### src/rtl/spi_slave_driver.sv
// SPI mode-0 slave front end for spi_buffer.
// sclk/cs/mosi are oversampled into the clk domain. Words are shifted MSB
// first, and the transmit word is reloaded at every word boundary so the
// buffer can stream words back to back within one chip-select frame.
module spi_slave_driver #(
  parameter int DATA_WIDTH = 8
) (
  input  logic                  clk,
  input  logic                  rst,
  input  logic                  sclk,
  input  logic                  cs,
  input  logic                  mosi,
  output logic                  miso,
  input  logic [DATA_WIDTH-1:0] data_to_send,
  output logic [DATA_WIDTH-1:0] data_received,
  output logic                  ready,
  output logic                  busy
);

  localparam int CW = $clog2(DATA_WIDTH);
  localparam logic [CW-1:0] LAST_BIT = CW'(DATA_WIDTH - 1);

  typedef enum logic {IDLE, SHIFT} state_e;

  // Synchroniser chains: [0] is stage 1, [1] is stage 2, [2] is the edge-detect history.
  logic [2:0] sclk_q;
  logic [2:0] cs_q;
  logic [1:0] mosi_q;
  // flush_q marks when the cs chain holds real samples rather than reset values.
  logic [1:0] flush_q;
  logic       armed_q;

  state_e                  state_q, state_d;
  logic [DATA_WIDTH-1:0]   tx_shreg_q, tx_shreg_d;
  logic [DATA_WIDTH-1:0]   rx_shreg_q, rx_shreg_d;
  logic [DATA_WIDTH-1:0]   rdata_q, rdata_d;
  logic [CW-1:0]           bit_cnt_q, bit_cnt_d;
  logic                    reload_q, reload_d;
  logic                    ready_q, ready_d;

  logic                    sclk_rise, sclk_fall, cs_fall, cs_rise, mosi_s;
  logic [DATA_WIDTH-1:0]   rx_next;

  // Input synchronisers, and arming: a frame may only start after cs has really been seen high.
  always_ff @(posedge clk or posedge rst) begin
    if (rst) begin
      sclk_q  <= '0;
      cs_q    <= '1;
      mosi_q  <= '0;
      flush_q <= '0;
      armed_q <= 1'b0;
    end else begin
      sclk_q  <= {sclk_q[1:0], sclk};
      cs_q    <= {cs_q[1:0], cs};
      mosi_q  <= {mosi_q[0], mosi};
      flush_q <= {flush_q[0], 1'b1};
      if (flush_q[1] && cs_q[1]) armed_q <= 1'b1;
    end
  end

  assign sclk_rise = sclk_q[1] & ~sclk_q[2];
  assign sclk_fall = ~sclk_q[1] & sclk_q[2];
  assign cs_fall   = ~cs_q[1] & cs_q[2] & armed_q;
  assign cs_rise   = cs_q[1] & ~cs_q[2];
  assign mosi_s    = mosi_q[1];
  assign rx_next   = {rx_shreg_q[DATA_WIDTH-2:0], mosi_s};

  // State and datapath registers.
  always_ff @(posedge clk or posedge rst) begin
    if (rst) begin
      state_q    <= IDLE;
      tx_shreg_q <= '0;
      rx_shreg_q <= '0;
      rdata_q    <= '0;
      bit_cnt_q  <= '0;
      reload_q   <= 1'b0;
      ready_q    <= 1'b0;
    end else begin
      state_q    <= state_d;
      tx_shreg_q <= tx_shreg_d;
      rx_shreg_q <= rx_shreg_d;
      rdata_q    <= rdata_d;
      bit_cnt_q  <= bit_cnt_d;
      reload_q   <= reload_d;
      ready_q    <= ready_d;
    end
  end

  // Next-state logic: cs rise outranks any simultaneous sclk edge.
  always_comb begin
    state_d    = state_q;
    tx_shreg_d = tx_shreg_q;
    rx_shreg_d = rx_shreg_q;
    rdata_d    = rdata_q;
    bit_cnt_d  = bit_cnt_q;
    reload_d   = reload_q;
    ready_d    = 1'b0;
    case (state_q)
      IDLE: begin
        if (cs_fall) begin
          tx_shreg_d = data_to_send;
          bit_cnt_d  = '0;
          reload_d   = 1'b0;
          state_d    = SHIFT;
        end
      end
      SHIFT: begin
        if (cs_rise) begin
          state_d   = IDLE;
          bit_cnt_d = '0;
          reload_d  = 1'b0;
        end else if (sclk_rise) begin
          rx_shreg_d = rx_next;
          if (bit_cnt_q == LAST_BIT) begin
            rdata_d   = rx_next;
            ready_d   = 1'b1;
            bit_cnt_d = '0;
            reload_d  = 1'b1;
          end else begin
            bit_cnt_d = bit_cnt_q + CW'(1);
          end
        end else if (sclk_fall) begin
          if (reload_q) begin
            tx_shreg_d = data_to_send;
            reload_d   = 1'b0;
          end else begin
            tx_shreg_d = tx_shreg_q << 1;
          end
        end
      end
      default: state_d = IDLE;
    endcase
  end

  assign miso          = (state_q == SHIFT) & tx_shreg_q[DATA_WIDTH-1];
  assign busy          = (state_q == SHIFT);
  assign ready         = ready_q;
  assign data_received = rdata_q;

endmodule

### config.mk
export PLATFORM = asap7
export DESIGN_NAME = spi_slave_driver
export DESIGN_NICKNAME = d
export VERILOG_FILES = /design/src/rtl/spi_slave_driver.sv
export SDC_FILE = /design/constraint.sdc
export NUM_CORES = 1
export LEC_CHECK = 0
export BUFFER_PORTS_ARGS = -buffer_cell BUFx2_ASAP7_75t_R
export CAP_MARGIN = 40
export CORE_UTILIZATION = 52
export CORNER = TC
export DETAILED_ROUTE_END_ITERATION = 12
export PLACE_DENSITY = 0.77
export SYNTH_ARGS = -nofsm -noshare
export SYNTH_HDL_FRONTEND = slang
export SYNTH_SLANG_ARGS = --single-unit
### constraint.sdc
# times in ps, capacitances in fF
create_clock -name clk -period 210 [get_ports clk]
set_input_delay 10.5 -clock clk [delete_from_list [all_inputs] [get_ports clk]]
set_output_delay 10.5 -clock clk [all_outputs]
set_load 0.5 [all_outputs]
# Yosys cells after proc, flatten, opt, wreduce, memory -nomap -nowiden
# Cells that the tools add are included.
# word_totals
register_bits	40
in_bits	13
elab_cells	63
# op_classes
addsub	1
n_eq_ne	8
n_mux	24
n_bitwise	12
n_reduce_logical	6
# op_table
operator	count
8-bit 2-to-1 mux	5
8-bit case mux with 2 select lines	1
3-bit 2-to-1 mux	4
1-bit 2-to-1 mux	11
4-bit AND reduction	2
1-bit bitwise AND	6
2-bit inequality test, second input constant	3
1-bit NOT	6
3-bit case mux with 2 select lines	1
3-bit AND reduction	2
4-bit by 1-bit inequality test with 1-bit output, second input constant	1
4-bit by 2-bit inequality test with 1-bit output, second input constant	1
1-bit case mux with 2 select lines	2
3-bit by 1-bit adder with 3-bit output, second input constant	1
3-bit == test, second input constant	1
3-bit by 1-bit inequality test with 1-bit output, second input constant	1
2-bit by 1-bit inequality test with 1-bit output, second input constant	1
2-bit AND reduction	1
1-bit logical AND	1

# Depth between registers and ports, before layout
# depth
depth_word	6
mapped_depth	6

# Worst setup path after synthesis
# No wires, ideal clock.
# synth_timing
kind	register to register
from	register state_q, in the netlist busy
to	register tx_shreg_q[0]
setup_time_ps	8.5
t_arrival_ps	213.0
required_ps	201.5
setup_slack_ps	-11.5
path_stages_with_launch	7
n_path_buf	2
synth_period_minus_slack_ps	221.5
path_cell_list	DFFASRHQNx1 > BUFx6f > INVx8 > OR4x1 > BUFx6f > OA211x2 > AO21x2
# synth_between
elab_chain_len	3
word_cells_on_any_way	7
# synth_rtl
element	line	source
start, declared	33	state_e state_q, state_d;
start signal, assigned	79	state_q <= state_d;
1-bit NOT	--	
2-bit inequality test (no source line)	--	
4-bit AND reduction (no source line)	--	
end signal, assigned	80	tx_shreg_q <= tx_shreg_d;
end, declared	34	logic [DATA_WIDTH-1:0] tx_shreg_q, tx_shreg_d;
# Parallel ways exist; a longest one is shown, timed or not.
# A chain may end at the register's enable or synchronous reset.

# Worst setup path after layout
# layout_timing
from	register state_q, in the netlist busy
to	register rdata_q[5], in the netlist data_received[5]
# layout_between
elab_chain_len	1
# layout_rtl
element	line	source
4-bit AND reduction (no source line)	--	
end signal, assigned	82	rdata_q <= rdata_d;
end, declared	36	logic [DATA_WIDTH-1:0] rdata_q, rdata_d;
# No other way between the ends.

==> metrics.txt <==
# TYPE chip_impl_metric gauge
chip_impl_metric{name="m4_length",unit="µm"} 32
chip_impl_metric{name="gr-usage-all-layers",unit="%"} 6.61
chip_impl_metric{name="yosys.cell_types.count",unit=""} 27
chip_impl_metric{name="postPlaceCellArea",unit="µm²"} 32.8
chip_impl_metric{name="finalHoldWorstSlack",unit="ps"} 1.79
chip_impl_metric{name="clock-sinks",unit=""} 40
chip_impl_metric{name="report.final.hold_viol_count",unit=""} 0
chip_impl_metric{name="detail_route.vias_per_cell",unit=""} 5.75
chip_impl_metric{name="row_count",unit=""} 26
chip_impl_info{name="worstHoldPathType",value="in -> async"} 1
chip_impl_metric{name="drive_above_1_share",unit="%"} 36.8
chip_impl_metric{name="drt_first_pass_iters",unit=""} 2
chip_impl_metric{name="depth_of_the_cts_h_tree",unit=""} 2
chip_impl_metric{name="timing_worst_slew_pin_value",unit="ps"} 91.7
chip_impl_metric{name="wl_per_cell",unit="µm"} 1.33
chip_impl_metric{name="vias",unit=""} 1892
chip_impl_metric{name="design_power",unit="mW"} 0.574
chip_impl_metric{name="drt_first_iter_violations",unit=""} 15
chip_impl_metric{name="syn2layout_area_growth",unit="%"} 34.3
chip_impl_metric{name="post-route-min-period",unit="ps"} 228
chip_impl_metric{name="die_h",unit="µm"} 9.15
chip_impl_metric{name="worst_slew_margin_rel",unit="%"} 71.3
chip_impl_info{name="clock-root-buffer",value="BUFx2_ASAP7_75t_R"} 1
chip_impl_metric{name="max-cap-violations",unit=""} 0
chip_impl_metric{name="finish.net_count",unit=""} 289
chip_impl_metric{name="drt-total-wl",unit="µm"} 439
chip_impl_metric{name="synthesis.yosys.warnings",unit=""} 1
chip_impl_metric{name="dieArea",unit="µm²"} 83.7
chip_impl_metric{name="design.core.area",unit="µm²"} 49.7
chip_impl_metric{name="wl_m2",unit="µm"} 162
chip_impl_info{name="path_common_cell",value="BUFx6f_ASAP7_75t_R"} 1
chip_impl_metric{name="syn_avg_cell_area",unit="µm²"} 0.156
chip_impl_info{name="worst_setup_path_end_kind",value="flip-flop"} 1
chip_impl_metric{name="power-per-cell-area",unit="nW/µm²"} 16100
chip_impl_metric{name="yosys.area.top_type_share",unit="%"} 57.0
chip_impl_metric{name="power.static_leakage",unit="nW"} 25.0
chip_impl_metric{name="vdd_ir_drop_max",unit="mV"} 3.69
chip_impl_metric{name="antennaDiodeCount",unit=""} 0
chip_impl_metric{name="r2r_cells",unit=""} 5
chip_impl_metric{name="setup_viol_count_final",unit=""} 29
chip_impl_info{name="yosys.area.top_type",value="DFFASRHQNx1_ASAP7_75t_R"} 1
chip_impl_metric{name="clock.fmax",unit="MHz"} 4390
chip_impl_info{name="grt_setup_unrepaired",value="true"} 1
chip_impl_metric{name="grt_overflow_total",unit=""} 0
chip_impl_metric{name="cts_made_buffers",unit=""} 5
chip_impl_metric{name="via_count_of_the_first_global_routing_pass",unit=""} 1762
chip_impl_metric{name="sequential_cell_area",unit="µm²"} 15.2
chip_impl_metric{name="path_depth",unit=""} 5
chip_impl_metric{name="fillCellCount",unit=""} 264
chip_impl_metric{name="syn_inst",unit=""} 170
chip_impl_metric{name="final_design_area_no_fill",unit="µm²"} 35.7
chip_impl_metric{name="multiInputGateArea",unit="µm²"} 9.08
chip_impl_metric{name="clock_tree.buffer_depth",unit=""} 2
chip_impl_info{name="cp_cell_sequence",value="BUFx6f -> AO21x1 -> OR5x1 -> BUFx6f -> AOI21x1"} 1
chip_impl_metric{name="syn_area",unit="µm²"} 26.6
chip_impl_metric{name="slew_violations",unit=""} 0
chip_impl_info{name="synth-main-ff-cell",value="DFFASRHQNx1_ASAP7_75t_R"} 1
chip_impl_info{name="cpLargestDelayFamily",value="flip-flops"} 1
chip_impl_metric{name="drc",unit=""} 0
chip_impl_metric{name="post_route_setup_slack",unit="ps"} -17.6
chip_impl_metric{name="cp_max_fo",unit=""} 9
chip_impl_metric{name="worst_ep_required_time",unit="ps"} 246
chip_impl_metric{name="critPathMaxStageDelay",unit="ps"} 67
chip_impl_info{name="tritoncts_clock_tree",value="built"} 1
chip_impl_metric{name="die_w",unit="µm"} 9.15
chip_impl_metric{name="io_buffers",unit=""} 23
chip_impl_metric{name="cts.clk_slew.worst_paths",unit="ps"} 35
chip_impl_metric{name="io_pins",unit=""} 24
chip_impl_metric{name="place.detailed.hpwl",unit="µm"} 318
chip_impl_metric{name="grt_pass1_wl",unit="µm"} 739
chip_impl_metric{name="synth_seq_cells",unit=""} 40
chip_impl_metric{name="wl_m3",unit="µm"} 232
chip_impl_metric{name="setup_total_negative_slack",unit="ps"} -383
chip_impl_metric{name="worstPathBufferInverterCount",unit=""} 2
chip_impl_metric{name="place_congestion",unit=""} 0.512
chip_impl_metric{name="sequential_to_total_area_share_from_yosys_stat",unit="%"} 57.0
chip_impl_metric{name="worst-endpoint-arrival",unit="ps"} 264
chip_impl_metric{name="final_cycle_utilization_of_the_critical_path",unit="%"} 108
chip_impl_metric{name="grt_max_degree",unit=""} 28
chip_impl_metric{name="clock_skew",unit="ps"} 5.11
chip_impl_info{name="violations_in_the_final_reports",value="negative setup slack"} 1
chip_impl_info{name="critical_path_class",value="reg -> reg"} 1
chip_impl_metric{name="synthArstFlopShare",unit="%"} 100
chip_impl_metric{name="drtAntennaViolNets",unit=""} 0
chip_impl_metric{name="initial_core_util",unit="%"} 53.5
chip_impl_info{name="critical_path.slowest_cell",value="DFFASRHQNx1_ASAP7_75t_R"} 1
chip_impl_info{name="synth_top_cells_by_area",value="DFFASRHQNx1_ASAP7_75t_R 57%, AOI21x1_ASAP7_75t_R 7.0%, AND3x1_ASAP7_75t_R 4.9%"} 1
chip_impl_info{name="crit_path_start_kind",value="flip-flop"} 1
chip_impl_metric{name="clk_latency",unit="ps"} 53
chip_impl_info{name="status",value="complete, but fails checks"} 1
==> tightest hold or removal path, cell delays in order <==
cell and delay (ps):
BUFx2_ASAP7_75t_R 15, BUFx2_ASAP7_75t_R 17, BUFx2_ASAP7_75t_R 17, INVx1_ASAP7_75t_R 36
==> cell type report <==
class                           count  share of cell area (%)
Timing Repair Buffer               68                    16.4
Clock inverter                      1                   0.204
Tap cell                           52                    4.25
Multi-Input combinational cell     89                    25.4
Tie cell                           41                    5.02
Sequential cell                    40                    42.5
Clock buffer                        7                    2.00
Inverter                           31                    4.17
==> per-stage QoR <==
stage | util, % | worst slack [ps] | instances
global placement | 66.1 | -19.5 | 296
detailed placement | 66.1 | -23.7 | 296
CTS | 70.5 | -18.0 | 323
finish | 71.9 | -17.6 | 329
global route | 71.9 | -26.9 | 329
floorplan | - | -11.3 | 210
==> path summary, 6_finish.rpt <==
kind | from | endpoint | slack [ps]
worst min register to register | sclk_q[0]$_DFF_PP0_ | sclk_q[1]$_DFF_PP0_ | 45
min in group clk | data_to_send[7] | tx_shreg_q[7]$_DFFE_PP0P_ | 9
max in group asynchronous | rst | tx_shreg_q[2]$_DFFE_PP0P_ | 128
worst min-delay path | rst | sclk_q[2]$_DFF_PP0_ | 2
worst max-delay path | busy$_DFF_PP0_ | data_received[5]$_DFFE_PP0P_ | -18
worst max register to register | busy$_DFF_PP0_ | data_received[5]$_DFFE_PP0P_ | -18
==> placed cells by master (no fill, tap or decap), drive strengths merged <==
master	n
INV	32
AND2	3
OR5	1
TIEHI	41
AND4	10
OA22	1
BUF	75
AO221	1
NOR2	2
AOI21	16
AO21	19
OAI21	2
AND3	15
DFFASRHQN	40
OA211	8
NAND2	5
OR4	1
OA21	1
OR2	1
OR3	1
AOI22	1
AO32	1
==> cell families after synthesis <==
family | synth area share (%)
AO/OA/AOI/OAI | 20.6
flip-flops | 57.0
buffers and inverters | 8.67
AND/OR/NAND/NOR | 13.5
other | 0.165
==> registers in the layout (all words and copies together) (netlist names) <==
name and count:
flush_q 2, sclk_q 3, busy 1, bit_cnt_q 3, data_received 8, cs_q 3, ready 1, reload_q 1
rx_shreg_q 7, tx_shreg_q 8, mosi_q 2, armed_q 1
==> synth_stat cells, types with 2 or more instances <==
master / n
DFFASRHQNx1_ASAP7_75t_R: 40
INVx1_ASAP7_75t_R: 28
AOI21x1_ASAP7_75t_R: 16
AND3x1_ASAP7_75t_R: 15
AO21x1_ASAP7_75t_R: 11
AND4x1_ASAP7_75t_R: 10
AO21x2_ASAP7_75t_R: 8
OA211x2_ASAP7_75t_R: 8
BUFx2_ASAP7_75t_R: 6
NAND2x1_ASAP7_75t_R: 5
AND2x2_ASAP7_75t_R: 3
BUFx6f_ASAP7_75t_R: 2
INVx2_ASAP7_75t_R: 2
NOR2x1_ASAP7_75t_R: 2
OAI21x1_ASAP7_75t_R: 2
==> routing by layer <==
layer	global-route usage, %	vias up	share of wire, %
M7	0	-	0
M6	0	0	0
M5	2.00	0	2.7
M4	2.20	15	7.3
M3	14.0	105	53
M2	14.0	1028	37
M1	-	744	-
==> power breakdown <==
| part | switching, mW | leakage [nW] | total (mW) | internal [mW] |
|---|---|---|---|---|
| sequential | 0.0308 | 6.71 | 0.269 | 0.238 |
| clock | 0.0713 | 0.895 | 0.129 | 0.0580 |
| combinational | 0.0767 | 17.4 | 0.175 | 0.0986 |
| total | 0.179 | 25.0 | 0.574 | 0.395 |
==> what timing repair did <==
action / CTS / global route
resized for setup: 2 / 5
setup buffers: 0 / 2
gates cloned: 0 / 1
endpoints found under the hold margin: 19 / 3
endpoints found under the setup margin: 29 / 29
hold buffers: 19 / 3
pin swaps: 2 / 4
(Power assumes the default switching activity.)
